### config.mk
export PLATFORM = ihp-sg13g2
export DESIGN_NAME = us_dist_filter
export DESIGN_NICKNAME = d
export VERILOG_FILES = /design/src/rtl/us_dist_filter.sv
export SDC_FILE = /design/constraint.sdc
export NUM_CORES = 1
export LEC_CHECK = 0
export ABC_AREA = 0
export BUFFER_PORTS_ARGS = -buffer_cell sg13g2_buf_2
export CORE_MARGIN = 18
export CORE_UTILIZATION = 51
export DETAILED_ROUTE_END_ITERATION = 16
export GPL_ROUTABILITY_DRIVEN = 0
export PLACE_DENSITY = 0.71
export SLEW_MARGIN = 20
export SYNTH_ARGS = -nofsm -noshare
export SYNTH_HDL_FRONTEND = slang
export SYNTH_SLANG_ARGS = --single-unit
### constraint.sdc
create_clock -name clk_50M -period 2.8 [get_ports clk_50M]
set_input_delay 0.28 -clock clk_50M [delete_from_list [all_inputs] [get_ports clk_50M]]
set_output_delay 0.28 -clock clk_50M [all_outputs]
set_load 0.005 [all_outputs]
### src/rtl/us_dist_filter.sv
// Conditioning stage for HC-SR04 distance samples: range rejection, moving average,
// hysteretic obstacle flag and stale detection.
module us_dist_filter #(
  parameter int unsigned DEPTH_LOG2  = 2,
  parameter int unsigned NEAR_MM     = 70,
  parameter int unsigned FAR_MM      = 80,
  parameter int unsigned MAX_MM      = 4000,
  parameter int unsigned TIMEOUT_CYC = 1500000
) (
  input  logic        clk_50M,
  input  logic        reset,
  input  logic [15:0] dist_in,
  input  logic        dist_valid,
  output logic [15:0] dist_avg,
  output logic        avg_valid,
  output logic        obstacle,
  output logic        stale,
  output logic [7:0]  reject_cnt
);

  localparam int unsigned Depth  = 1 << DEPTH_LOG2;
  localparam int unsigned SumW   = 16 + DEPTH_LOG2;
  localparam int unsigned FillW  = DEPTH_LOG2 + 1;
  localparam int unsigned TimerW = $clog2(TIMEOUT_CYC + 1);

  typedef enum logic [0:0] {StFill, StRun} state_e;

  state_e                  state_q;
  logic [15:0]             sample_buf [Depth];
  logic [SumW-1:0]         sum_q;
  logic [DEPTH_LOG2-1:0]   wr_ptr_q;
  logic [FillW-1:0]        fill_q;
  logic [TimerW-1:0]       timer_q;

  logic                    accept;
  logic                    timeout;
  logic [SumW-1:0]         new_sum;
  logic [15:0]             new_avg;
  logic                    window_full;

  always_comb begin
    accept      = dist_valid && (dist_in != 16'd0) && (dist_in <= 16'(MAX_MM));
    timeout     = !accept && (timer_q == TimerW'(TIMEOUT_CYC - 1));
    // The sum always contains the slot being overwritten, so this never underflows.
    new_sum     = sum_q + SumW'(dist_in) - SumW'(sample_buf[wr_ptr_q]);
    new_avg     = new_sum[SumW-1:DEPTH_LOG2];
    window_full = (state_q == StRun) || (fill_q == FillW'(Depth - 1));
  end

  always_ff @(posedge clk_50M or posedge reset) begin
    if (reset) begin
      state_q    <= StFill;
      sum_q      <= '0;
      wr_ptr_q   <= '0;
      fill_q     <= '0;
      timer_q    <= '0;
      dist_avg   <= '0;
      avg_valid  <= 1'b0;
      obstacle   <= 1'b0;
      stale      <= 1'b0;
      reject_cnt <= '0;
      for (int i = 0; i < int'(Depth); i++) begin
        sample_buf[i] <= '0;
      end
    end else begin
      avg_valid <= 1'b0;

      if (dist_valid && !accept && (reject_cnt != 8'hff)) begin
        reject_cnt <= reject_cnt + 8'd1;
      end

      if (accept) begin
        sample_buf[wr_ptr_q] <= dist_in;
        sum_q    <= new_sum;
        wr_ptr_q <= wr_ptr_q + 1'b1;
        timer_q  <= '0;
        stale    <= 1'b0;
        if (state_q == StFill) begin
          fill_q <= fill_q + 1'b1;
        end
        if (window_full) begin
          state_q   <= StRun;
          dist_avg  <= new_avg;
          avg_valid <= 1'b1;
          // Between NEAR and FAR the flag holds its previous value.
          if (new_avg < 16'(NEAR_MM)) begin
            obstacle <= 1'b1;
          end else if (new_avg >= 16'(FAR_MM)) begin
            obstacle <= 1'b0;
          end
        end
      end else if (timeout) begin
        // Flush the window; dist_avg and obstacle keep their last values.
        stale    <= 1'b1;
        state_q  <= StFill;
        sum_q    <= '0;
        wr_ptr_q <= '0;
        fill_q   <= '0;
        timer_q  <= '0;
        for (int i = 0; i < int'(Depth); i++) begin
          sample_buf[i] <= '0;
        end
      end else begin
        timer_q <= timer_q + 1'b1;
      end
    end
  end

endmodule

==> results of run 1 <==
## power breakdown
group	internal, mW	total, mW	switching, mW
sequential	2.96	3.22	0.261
clock	1.70	2.38	0.678
combinational	1.29	3.03	1.74
## cell families (layout without fill, tap and decap cells)
kind of cell / count (synthesis) / in the layout
DFF: 120 / 120
xor gates and xnor gates: 78 / 78
and+or+nand+nor: 392 / 392
muxes: 26 / 26
buffers and inverters: 100 / 209
AOI/OAI and AO/OA: 160 / 160
## cells in the mapped netlist, types with 10 or more instances
cell type and instances:
dfrbpq_1 120, nor2_1 65, nor4_1 12, inv_1 33, xor2_1 25, nor2b_1 11, nand2_1 124, o21ai_1 94
nand4_1 16, and2_1 13, a21o_1 13, xnor2_1 53, nand3_1 62, nor3_1 21, nand2b_1 21, mux4_1 12
buf_1 57, mux2_1 14, and3_1 10, a21oi_1 39
## worst paths after layout
path,from,depth (start not counted),to,slack (ns)
max in group asynchronous,reset,5,avg_valid,1.77
min reg2reg,sample_buf[2],2,sample_buf[2],0.29
min,dist_in[0],3,sample_buf[48],0.11
max reg2reg,wr_ptr_q[1],16,obstacle,0.22
max,wr_ptr_q[1],16,obstacle,0.22
min in group asynchronous,reset,2,stale,0.23
## worst max-delay path, cell delays in order, from the launching register on
cell	delay (ns)
dfrbpq_2	0.27
buf_4	0.18
mux4_1	0.30
a21oi_1	0.15
o21ai_1	0.10
a221oi_1	0.22
buf_1	0.12
and3_1	0.12
a221oi_1	0.07
buf_2	0.12
buf_1	0.08
o21ai_1	0.10
nand2_1	0.11
xnor2_1	0.14
nor4_2	0.15
nand4_1	0.13
o21ai_1	0.10
## flip-flops by register name, indices dropped and copies added, names as in the netlist, 2 cells and up
name,count
reject_cnt,8
dist_avg,16
fill_q,3
sum_q,18
timer_q,21
sample_buf,48
wr_ptr_q,2
## layer usage
metal	vias up	global-route usage, %	share of wire, %
Metal4	3	0	3.0
Metal5	-	0	0.19
Metal2	2896	22.0	54
Metal3	134	13.5	43
Metal1	3318	-	-
## stage by stage
| step | utilization (%) | setup TNS, ns | hold slack (ns) | std cells |
|---|---|---|---|---|
| 2_1_floorplan | - | 0 | 0.266 | 876 |
| 3_3_place_gp | 53.7 | 0 | 0.278 | 924 |
| 3_5_place_dp | 53.7 | 0 | 0.281 | 924 |
| 4_1_cts | 59.7 | 0 | 0.0942 | 981 |
| 5_1_grt | 59.9 | -0.00287 | 0.0848 | 985 |
| 6_report | 59.9 | 0 | 0.108 | 985 |
## area by class of cell
class / count / area, um^2
clock buffers: 49 / 1500
clock inverters: 8 / 43.5
fillers: 1375 / 10300
inverters: 33 / 180
multi-input cells: 656 / 6840
flip-flops and latches: 120 / 5880
repair buffers: 119 / 974
## what timing repair did
item	4_1_cts	5_1_grt
endpoints found under the setup margin	0	6
setup buffers	0	4
resized for setup	0	3
==> flow_metrics.py, run 1 <==
metrics = {
    "yosys": {
        "synth_area_leaders": "dfrbpq_1 (43%), nand2_1 (6.6%), o21ai_1 (6.3%), xnor2_1 (5.7%), nand3_1 (4.2%)",
        "synth_seq_cells": 120,
        "synth_comb_area_leader": "simple AND/OR/NAND/NOR gates",
        "synthSimpleGateAreaFrac_pct": 25.5,
        "synth_cell_types": 37,
        "yosys-mux-area-fraction_pct": 5.25,
        "synth_top_cell_area_share_pct": 43.4,
        "synth_cells": 876,
        "synth_compound_area_share_pct": 11.4,
        "synth-xor-area-share_pct": 8.36,
        "yosys_most_used_dff": "dfrbpq_1",
        "postSynthAreaPerCell_um2": 15.5,
        "ys_seq_area_share_pct": 43.4,
        "yosysWarnings": 1,
        "netlist_area_um2": 13500,
        "synth.net_count": 895,
        "yosysTopAreaCell": "dfrbpq_1",
    },
    "critical_path": {
        "cp-start-kind": "flip-flop",
        "worstSetupPathType": "flip-flop to flip-flop",
        "endpoint_kind": "flip-flop",
        "cp_max_fo": 7,
        "required_ns": 3.04,
        "critPathArrivalTime_ns": 2.81,
    },
    "floorplan": {
        "num_rows": 42,
        "core_area_um2": 25800,
        "io_pins": 46,
        "die_h_um": 199,
        "nWellTaps": 0,
        "initial_core_util_pct": 52.6,
        "die_area_um2": 39600,
        "die_w_um": 199,
    },
    "grt": {
        "grt_pass1_vias": 6397,
        "grt_pass1_wl_um": 40400,
        "grt_usage_pct": 8.65,
        "grt_overflow": 0,
        "grt_max_degree": 17,
        "antenna_found_initial": 0,
    },
    "job": {
        "cap_viol_max_count": 0,
    },
    "min_path": {
        "hold_class": "primary input to flip-flop",
    },
    "cells_and_area": {
        "drive_above_1_share_pct": 11.2,
        "syn_to_final_growth_pct": 14.0,
        "mostFrequentLayoutCell": "nand2_1",
        "n_antenna_cell": 0,
        "final_area_um2": 15400,
        "layout_common_cells": "nand2_1 (124), dfrbpq_1 (119), o21ai_1 (94), buf_1 (69), nor2_1 (65)",
        "nets": 998,
    },
    "routing": {
        "drt_drc_violations_left": 0,
        "dr.pass1.iters": 4,
        "wl_metal2_um": 13600,
        "avgViaCountPerCell": 6.45,
        "vias": 6351,
        "postRouteAntennaNets": 0,
        "routed-wl-metal4_um": 765,
        "first_iter_violations": 359,
        "drt_wl_total_um": 25200,
        "wl_per_cell_um": 25.6,
        "wl_metal3_um": 10800,
    },
    "run_status": {
        "status": "finished, violations left",
        "violations": "max-fanout violations",
    },
    "cts": {
        "root_buffer": "buf_8",
        "cts.clk_slew.worst_paths_ns": 0.02,
        "clockBufferDepth": 3,
        "cts_buffers": 49,
        "cts_hold_buf": 0,
        "clock_sinks": 120,
        "clock_latency_ns": 0.37,
        "tritoncts": "built",
        "htreeDepth": 5,
    },
    "timing": {
        "drv_fanout": 1,
        "min_period_ns": 2.58,
        "fmax_ghz": 0.388,
        "tightest_slew_ns": 0.509,
        "setup_viol": 0,
        "finalClockSkew_ns": 0.00762,
        "finalWorstSetupSlack_ns": 0.220,
        "slew_headroom_pct": 79.7,
        "fin_crit_sh_pct": 92.1,
        "drv_slew": 0,
        "finalHoldViolations": 0,
    },
    "placed_design": {
        "place_area_um2": 13800,
        "post-place-ws_ns": 0.0474,
        "hpwl_um": 18800,
        "port_buffers": 45,
    },
    "power": {
        "ir_worst_vdd_v": 0.0137,
        "p_leak_nw": 740,
        "total_power_mw": 8.62,
        "p_per_area_nw_per_um2": 559,
    },
}
Note: power is estimated with default switching activity, not from simulation.
==> run 2, diff against run 1 <==
==> constraint.sdc (replaced) <==
create_clock -name clk_50M -period 2.8 [get_ports clk_50M]
set_input_delay 0.56 -clock clk_50M [delete_from_list [all_inputs] [get_ports clk_50M]]
set_output_delay 0.56 -clock clk_50M [all_outputs]
set_load 0.005 [all_outputs]
==> flow_metrics.py, run 2 (synthesis results as in run 1) <==
metrics = {
    "floorplan": {
        "die_h_um": 199,
        "num_rows": 42,
        "die_area_um2": 39600,
        "io_pins": 46,
        "core_area_um2": 25800,
        "nWellTaps": 0,
        "die_w_um": 199,
        "initial_core_util_pct": 52.6,
    },
    "critical_path": {
        "slowest_stage": "mux4_1",
        "reg2reg_slack_ns": 0.21,
        "r2r_cells": 14,
        "cp-start-kind": "flip-flop",
        "worstSetupPathType": "flip-flop to flip-flop",
        "cp_cell_sequence": "buf_2 -> buf_1 -> mux4_1 -> xnor2_1 -> nand3b_1 -> nand4_1 -> a21oi_1 -> or3_1 -> and2_2 -> xnor2_1 -> nand3b_1 -> nor4_2 -> nand4_1 -> o21ai_1",
        "cpPeakStageDelay_ns": 0.34,
        "r2r-start": "wr_ptr_q[1]",
        "required_ns": 3.03,
        "critPathArrivalTime_ns": 2.82,
        "cp_max_fo": 7,
        "endpoint_kind": "flip-flop",
        "r2r-end": "obstacle",
    },
    "placed_design": {
        "hpwl_um": 19000,
        "post-place-ws_ns": 0.0790,
        "port_buffers": 45,
    },
    "power": {
        "p_per_area_nw_per_um2": 558,
        "p_leak_nw": 740,
        "ir_worst_vdd_v": 0.00954,
    },
    "grt": {
        "metal2_usage_pct": 21.9,
        "grt_pass1_vias": 6414,
        "grt-busiest-layer": "Metal2",
        "grt_max_degree": 17,
        "grt_pass1_wl_um": 40500,
        "grt_usage_pct": 8.65,
        "use_metal4_pct": 0,
        "antenna_found_initial": 0,
        "metal3_usage_pct": 13.6,
        "grt_overflow": 0,
    },
    "routing": {
        "first_iter_violations": 325,
        "postRouteAntennaNets": 0,
        "avgViaCountPerCell": 6.39,
        "dr.pass1.iters": 4,
        "vias": 6396,
        "wl_per_cell_um": 25.1,
        "drt_drc_violations_left": 0,
        "drt_wl_total_um": 25100,
    },
    "min_path": {
        "hold_depth": 2,
        "hold_class": "flip-flop to flip-flop",
        "min_to": "sample_buf[4]",
        "min_from": "sample_buf[4]",
    },
    "cells_and_area": {
        "n_antenna_cell": 0,
        "drive_above_1_share_pct": 11.0,
        "num-fill-cells": 1332,
        "mostFrequentLayoutCell": "nand2_1",
        "top_regs": "sample_buf: 48 flops, timer_q: 21 flops, sum_q: 18 flops",
        "syn_to_final_growth_pct": 14.7,
        "layout_common_cells": "nand2_1 (124), dfrbpq_1 (119), o21ai_1 (94), buf_1 (85), nor2_1 (65)",
        "regMostFlops": "sample_buf",
        "nets": 1014,
        "largest_reg_flops": 48,
    },
    "cts": {
        "cts.clk_slew.worst_paths_ns": 0.02,
        "clock_sinks": 120,
        "tritoncts": "built",
        "clockBufferDepth": 3,
        "cts_hold_buf": 0,
        "htreeDepth": 5,
        "clock_latency_ns": 0.38,
        "root_buffer": "buf_8",
        "cts_buffers": 49,
    },
    "timing": {
        "drv_fanout": 1,
        "finalWorstSetupSlack_ns": 0.212,
        "setup-tns-final_ns": 0,
        "fin_crit_sh_pct": 92.4,
        "setup_viol": 0,
        "slew_headroom_pct": 85.0,
        "min_period_ns": 2.59,
        "rsz0062_at_grt": "false",
        "fmax_ghz": 0.386,
        "tightest_slew_ns": 0.375,
        "finalHoldViolations": 0,
        "finalClockSkew_ns": 0.0134,
        "drv_slew": 0,
    },
    "run_status": {
        "violations": "max-fanout violations",
        "status": "finished, violations left",
    },
    "job": {
        "cap_viol_max_count": 0,
    },
}
run 2: cell count changes in the layout (fill, tap and decap cells not counted), sizes merged:
cell / delta
buf: +16
run 2: per-stage QoR:
step | cell area (um^2) | util (%) | total power, mW | instances | hold WS, ns
floorplan | 13500 | - | 5.60 | 876 | 0.266
global placement | 14000 | 54.2 | 6.20 | 941 | 0.278
detailed placement | 14000 | 54.2 | 6.25 | 941 | 0.283
CTS | 15500 | 60.2 | 8.65 | 998 | 0.289
global route | 15500 | 60.3 | 9.14 | 1001 | 0.305
finish | 15500 | 60.3 | 8.67 | 1001 | 0.287
run 2: power breakdown:
part | switching (mW) | internal, mW
sequential | 0.249 | 2.96
clock | 0.672 | 1.70
combinational | 1.78 | 1.31
run 2: what timing repair did:
| action | CTS | global route |
|---|---|---|
| setup buffers | 0 | 3 |
| endpoints found under the setup margin | 0 | 3 |
| resized for setup | 0 | 1 |
| hold endpoints to repair | 0 | 0 |
run 2: routing by layer:
metal	vias up	wire, um
Metal3	113	11100
Metal1	3349	-
Metal4	0	583
Metal2	2934	13400
Metal5	-	0
run 2: how the worst max path moves through the flow:
stage | slack, ns | start | end | cells after the start
floorplan | 0.35 | dist_in[8] | dist_avg[15] | 14
global placement | 0.19 | wr_ptr_q[0] | dist_avg[15] | 12
detailed placement | 0.08 | dist_in[8] | obstacle | 13
CTS | 0.15 | wr_ptr_q[0] | dist_avg[15] | 12
global route | 0.0008 | wr_ptr_q[1] | obstacle | 14
finish | 0.21 | wr_ptr_q[1] | obstacle | 14
run 2: worst max-delay path, delay by kind of cell (launching register included):
family / cells / cell delay [ns]
AOI/OAI and AO/OA: 2 / 0.27
and+or+nand+nor: 7 / 1.02
muxes: 1 / 0.34
buffers and inverters: 2 / 0.32
xor gates and xnor gates: 2 / 0.30
DFF: 1 / 0.18
run 2: layout make-up:
class / count / area (um^2) / share of cell area, %
multi-input cells: 656 / 6840 / 44.1
flip-flops and latches: 120 / 5880 / 37.9
clock buffers: 49 / 1500 / 9.69
repair buffers: 135 / 1080 / 6.93
inverters: 33 / 181 / 1.17
clock inverters: 8 / 43.5 / 0.280
==> run 3, diff against run 2 <==
--- a/config.mk
+++ b/config.mk
@@ -5,13 +5,13 @@
 export SDC_FILE = /design/constraint.sdc
 export NUM_CORES = 1
 export LEC_CHECK = 0
-export ABC_AREA = 0
+export ABC_AREA = 1
 export BUFFER_PORTS_ARGS = -buffer_cell sg13g2_buf_2
 export CORE_MARGIN = 18
 export CORE_UTILIZATION = 51
 export DETAILED_ROUTE_END_ITERATION = 16
 export GPL_ROUTABILITY_DRIVEN = 0
-export PLACE_DENSITY = 0.71
+export PLACE_DENSITY = 0.72
 export SLEW_MARGIN = 20
 export SYNTH_ARGS = -nofsm -noshare
 export SYNTH_HDL_FRONTEND = slang
==> flow_metrics.py, run 3 <==
metrics = {
    "run_status": {
        "status": "finished, violations left",
        "violations": "max-fanout violations",
    },
    "yosys": {
        "synth_cell_types": 31,
        "yosysMostFrequentCell": "nand2_1",
        "yosysTopAreaCell": "dfrbpq_1",
        "synth_commonest_cells": "nand2_1 (141), dfrbpq_1 (120), o21ai_1 (86), inv_1 (82), nor2_1 (66)",
        "ys_seq_area_share_pct": 50.6,
        "yosysWarnings": 1,
        "yosys-mux-area-fraction_pct": 0.938,
        "synth_cells": 774,
        "synth_comb_area_leader": "simple AND/OR/NAND/NOR gates",
        "postSynthAreaPerCell_um2": 15.0,
        "yosys_most_used_dff": "dfrbpq_1",
        "synth_compound_area_share_pct": 11.7,
        "synth_area_leaders": "dfrbpq_1 (51%), nand2_1 (8.8%), o21ai_1 (6.7%), nor2_1 (4.1%), xnor2_1 (3.9%)",
        "synthSimpleGateAreaFrac_pct": 25.3,
        "synth-xor-area-share_pct": 5.25,
        "netlist_area_um2": 11600,
        "synth_top_cell_area_share_pct": 50.6,
        "synth_seq_cells": 120,
        "synth.net_count": 793,
    },
    "timing": {
        "tightest_slew_ns": 0.330,
        "drv_fanout": 1,
        "finalHoldViolations": 0,
        "finalClockSkew_ns": 0.0103,
        "drv_slew": 0,
        "fin_crit_sh_pct": 94.6,
        "holdWs_ns": 0.264,
        "min_period_ns": 2.65,
        "fmax_ghz": 0.378,
        "setup_viol": 0,
        "slew_headroom_pct": 86.8,
    },
    "routing": {
        "drt_wl_total_um": 22700,
        "dr.pass1.iters": 5,
        "postRouteAntennaNets": 0,
        "wl_per_cell_um": 24.7,
        "avgViaCountPerCell": 6.21,
        "first_iter_violations": 343,
        "drt_drc_violations_left": 0,
        "vias": 5716,
    },
    "floorplan": {
        "core_area_um2": 22100,
        "io_pins": 46,
        "die_area_um2": 34900,
        "die_h_um": 187,
        "num_rows": 39,
        "initial_core_util_pct": 52.4,
        "die_w_um": 187,
        "nWellTaps": 0,
    },
    "min_path": {
        "min_to": "timer_q[0]",
        "hold_class": "flip-flop to flip-flop",
        "min_from": "timer_q[0]",
        "hold_depth": 1,
    },
    "critical_path": {
        "r2r-start": "wr_ptr_q[0]",
        "reg2reg_slack_ns": 0.15,
        "worst-path-buf-inv": 3,
        "required_ns": 3.04,
        "slowest_stage": "dfrbpq_2",
        "cp-start-kind": "flip-flop",
        "critPathArrivalTime_ns": 2.89,
        "endpoint_kind": "flip-flop",
        "r2r_cells": 24,
        "cp_max_fo": 6,
        "critPathMostFrequentCell": "nand2_2",
        "cp_cell_sequence": "nor2_2 -> buf_1 -> buf_1 -> a22oi_1 -> and2_1 -> xnor2_1 -> a21o_1 -> nand2b_1 -> nor2b_1 -> inv_1 -> nor2_1 -> nand2_2 -> nand2_2 -> nand2_2 -> nand2_2 -> nand2_2 -> nand2_2 -> nand3_1 -> nand2_1 -> nand2_1 -> nand2_1 -> xnor2_1 -> nor2_1 -> nor3_2",
        "cp_top_family": "simple AND/OR/NAND/NOR gates",
        "cpPeakStageDelay_ns": 0.23,
        "worstSetupPathType": "flip-flop to flip-flop",
        "r2r-end": "obstacle",
    },
    "cts": {
        "root_buffer": "buf_8",
        "cts_hold_buf": 0,
        "cts.clk_slew.worst_paths_ns": 0.03,
        "htreeDepth": 5,
        "clock_latency_ns": 0.37,
        "tritoncts": "built",
        "clock_sinks": 120,
        "clockBufferDepth": 3,
        "cts_buffers": 49,
    },
    "placed_design": {
        "port_buffers": 45,
        "hpwl_um": 17000,
    },
    "cells_and_area": {
        "regMostFlops": "sample_buf",
        "utilization_pct": 62.6,
        "multiInputGateArea_um2": 5050,
        "top_regs": "sample_buf: 48 flops, timer_q: 21 flops, sum_q: 18 flops",
        "largest_reg_flops": 48,
        "n_antenna_cell": 0,
        "num-fill-cells": 1098,
        "syn_to_final_growth_pct": 19.5,
        "nets": 933,
        "mostFrequentLayoutCell": "nand2_1",
        "layout_common_cells": "nand2_1 (138), dfrbpq_1 (118), inv_1 (89), o21ai_1 (86), nor2_1 (64)",
        "seqCellArea_um2": 5880,
        "drive_above_1_share_pct": 15.8,
    },
    "grt": {
        "grt_pass1_vias": 5765,
        "antenna_found_initial": 0,
        "grt_max_degree": 17,
        "grt_usage_pct": 9.01,
        "grt_overflow": 0,
        "grt_pass1_wl_um": 36400,
    },
    "power": {
        "p_per_area_nw_per_um2": 543,
        "total_power_mw": 7.53,
        "p_leak_nw": 621,
        "ir_worst_vdd_v": 0.0105,
    },
    "job": {
        "cap_viol_max_count": 0,
    },
}
-- run 3: changes by cell type after synthesis, moves of 14 or more --
cell / delta
buf_1: -40
inv_1: +49
nand2_1: +17
nand2_2: +21
nand3_1: -33
xnor2_1: -22
xor2_1: -14
-- run 3: what timing repair did --
action                                  4_1_cts  5_1_grt
endpoints found under the setup margin        0        9
resized for setup                             0        9
setup buffers                                 0       10
-- run 3: worst max path at each step --
stage	depth (start not counted)	endpoint	from	slack, ns
global placement	26	obstacle	dist_in[2]	0.21
detailed placement	27	obstacle	dist_in[1]	0.08
global route	31	obstacle	wr_ptr_q[0]	-0.04
finish	24	obstacle	wr_ptr_q[0]	0.15
CTS	27	obstacle	wr_ptr_q[0]	0.09
floorplan	26	obstacle	dist_in[1]	0.46
-- run 3: report_power, final --
part	total, mW	switching, mW	internal, mW
registers	3.13	0.191	2.94
logic	2.03	1.22	0.816
clock network	2.37	0.674	1.70
-- run 3: cell type report --
type | instances | share of cell area [%]
flip-flops and latches | 120 | 42.4
multi-input cells | 546 | 36.4
repair buffers | 111 | 6.54
clock buffers | 49 | 10.8
clock inverters | 8 | 0.314
inverters | 86 | 3.52
-- run 3: logic make-up after synthesis --
family / Yosys count
mux: 6
xor+xnor: 42
buf+inv: 108
simple gates: 355
compound gates: 143
flops: 120
-- run 3: per-layer routing --
metal   vias to the layer above  routed length (um)  track usage, %
Metal1                     2898                   -               -
Metal2                     2641               12000            22.8
Metal3                      177                9820            14.1
Metal4                        0                 921           0.103
Metal5                        -                   0               0
-- run 3: stage by stage --
stage          setup TNS (ns)  instances  instance area (um^2)  worst slack, ns
6_report                    0        920                 13900            0.152
5_1_grt               -0.0402        920                 13900          -0.0402
4_1_cts                     0        910                 13800           0.0888
3_5_place_dp                0        853                 12200           0.0756
3_3_place_gp                0        853                 12200            0.205
2_1_floorplan               0        774                 11600            0.465
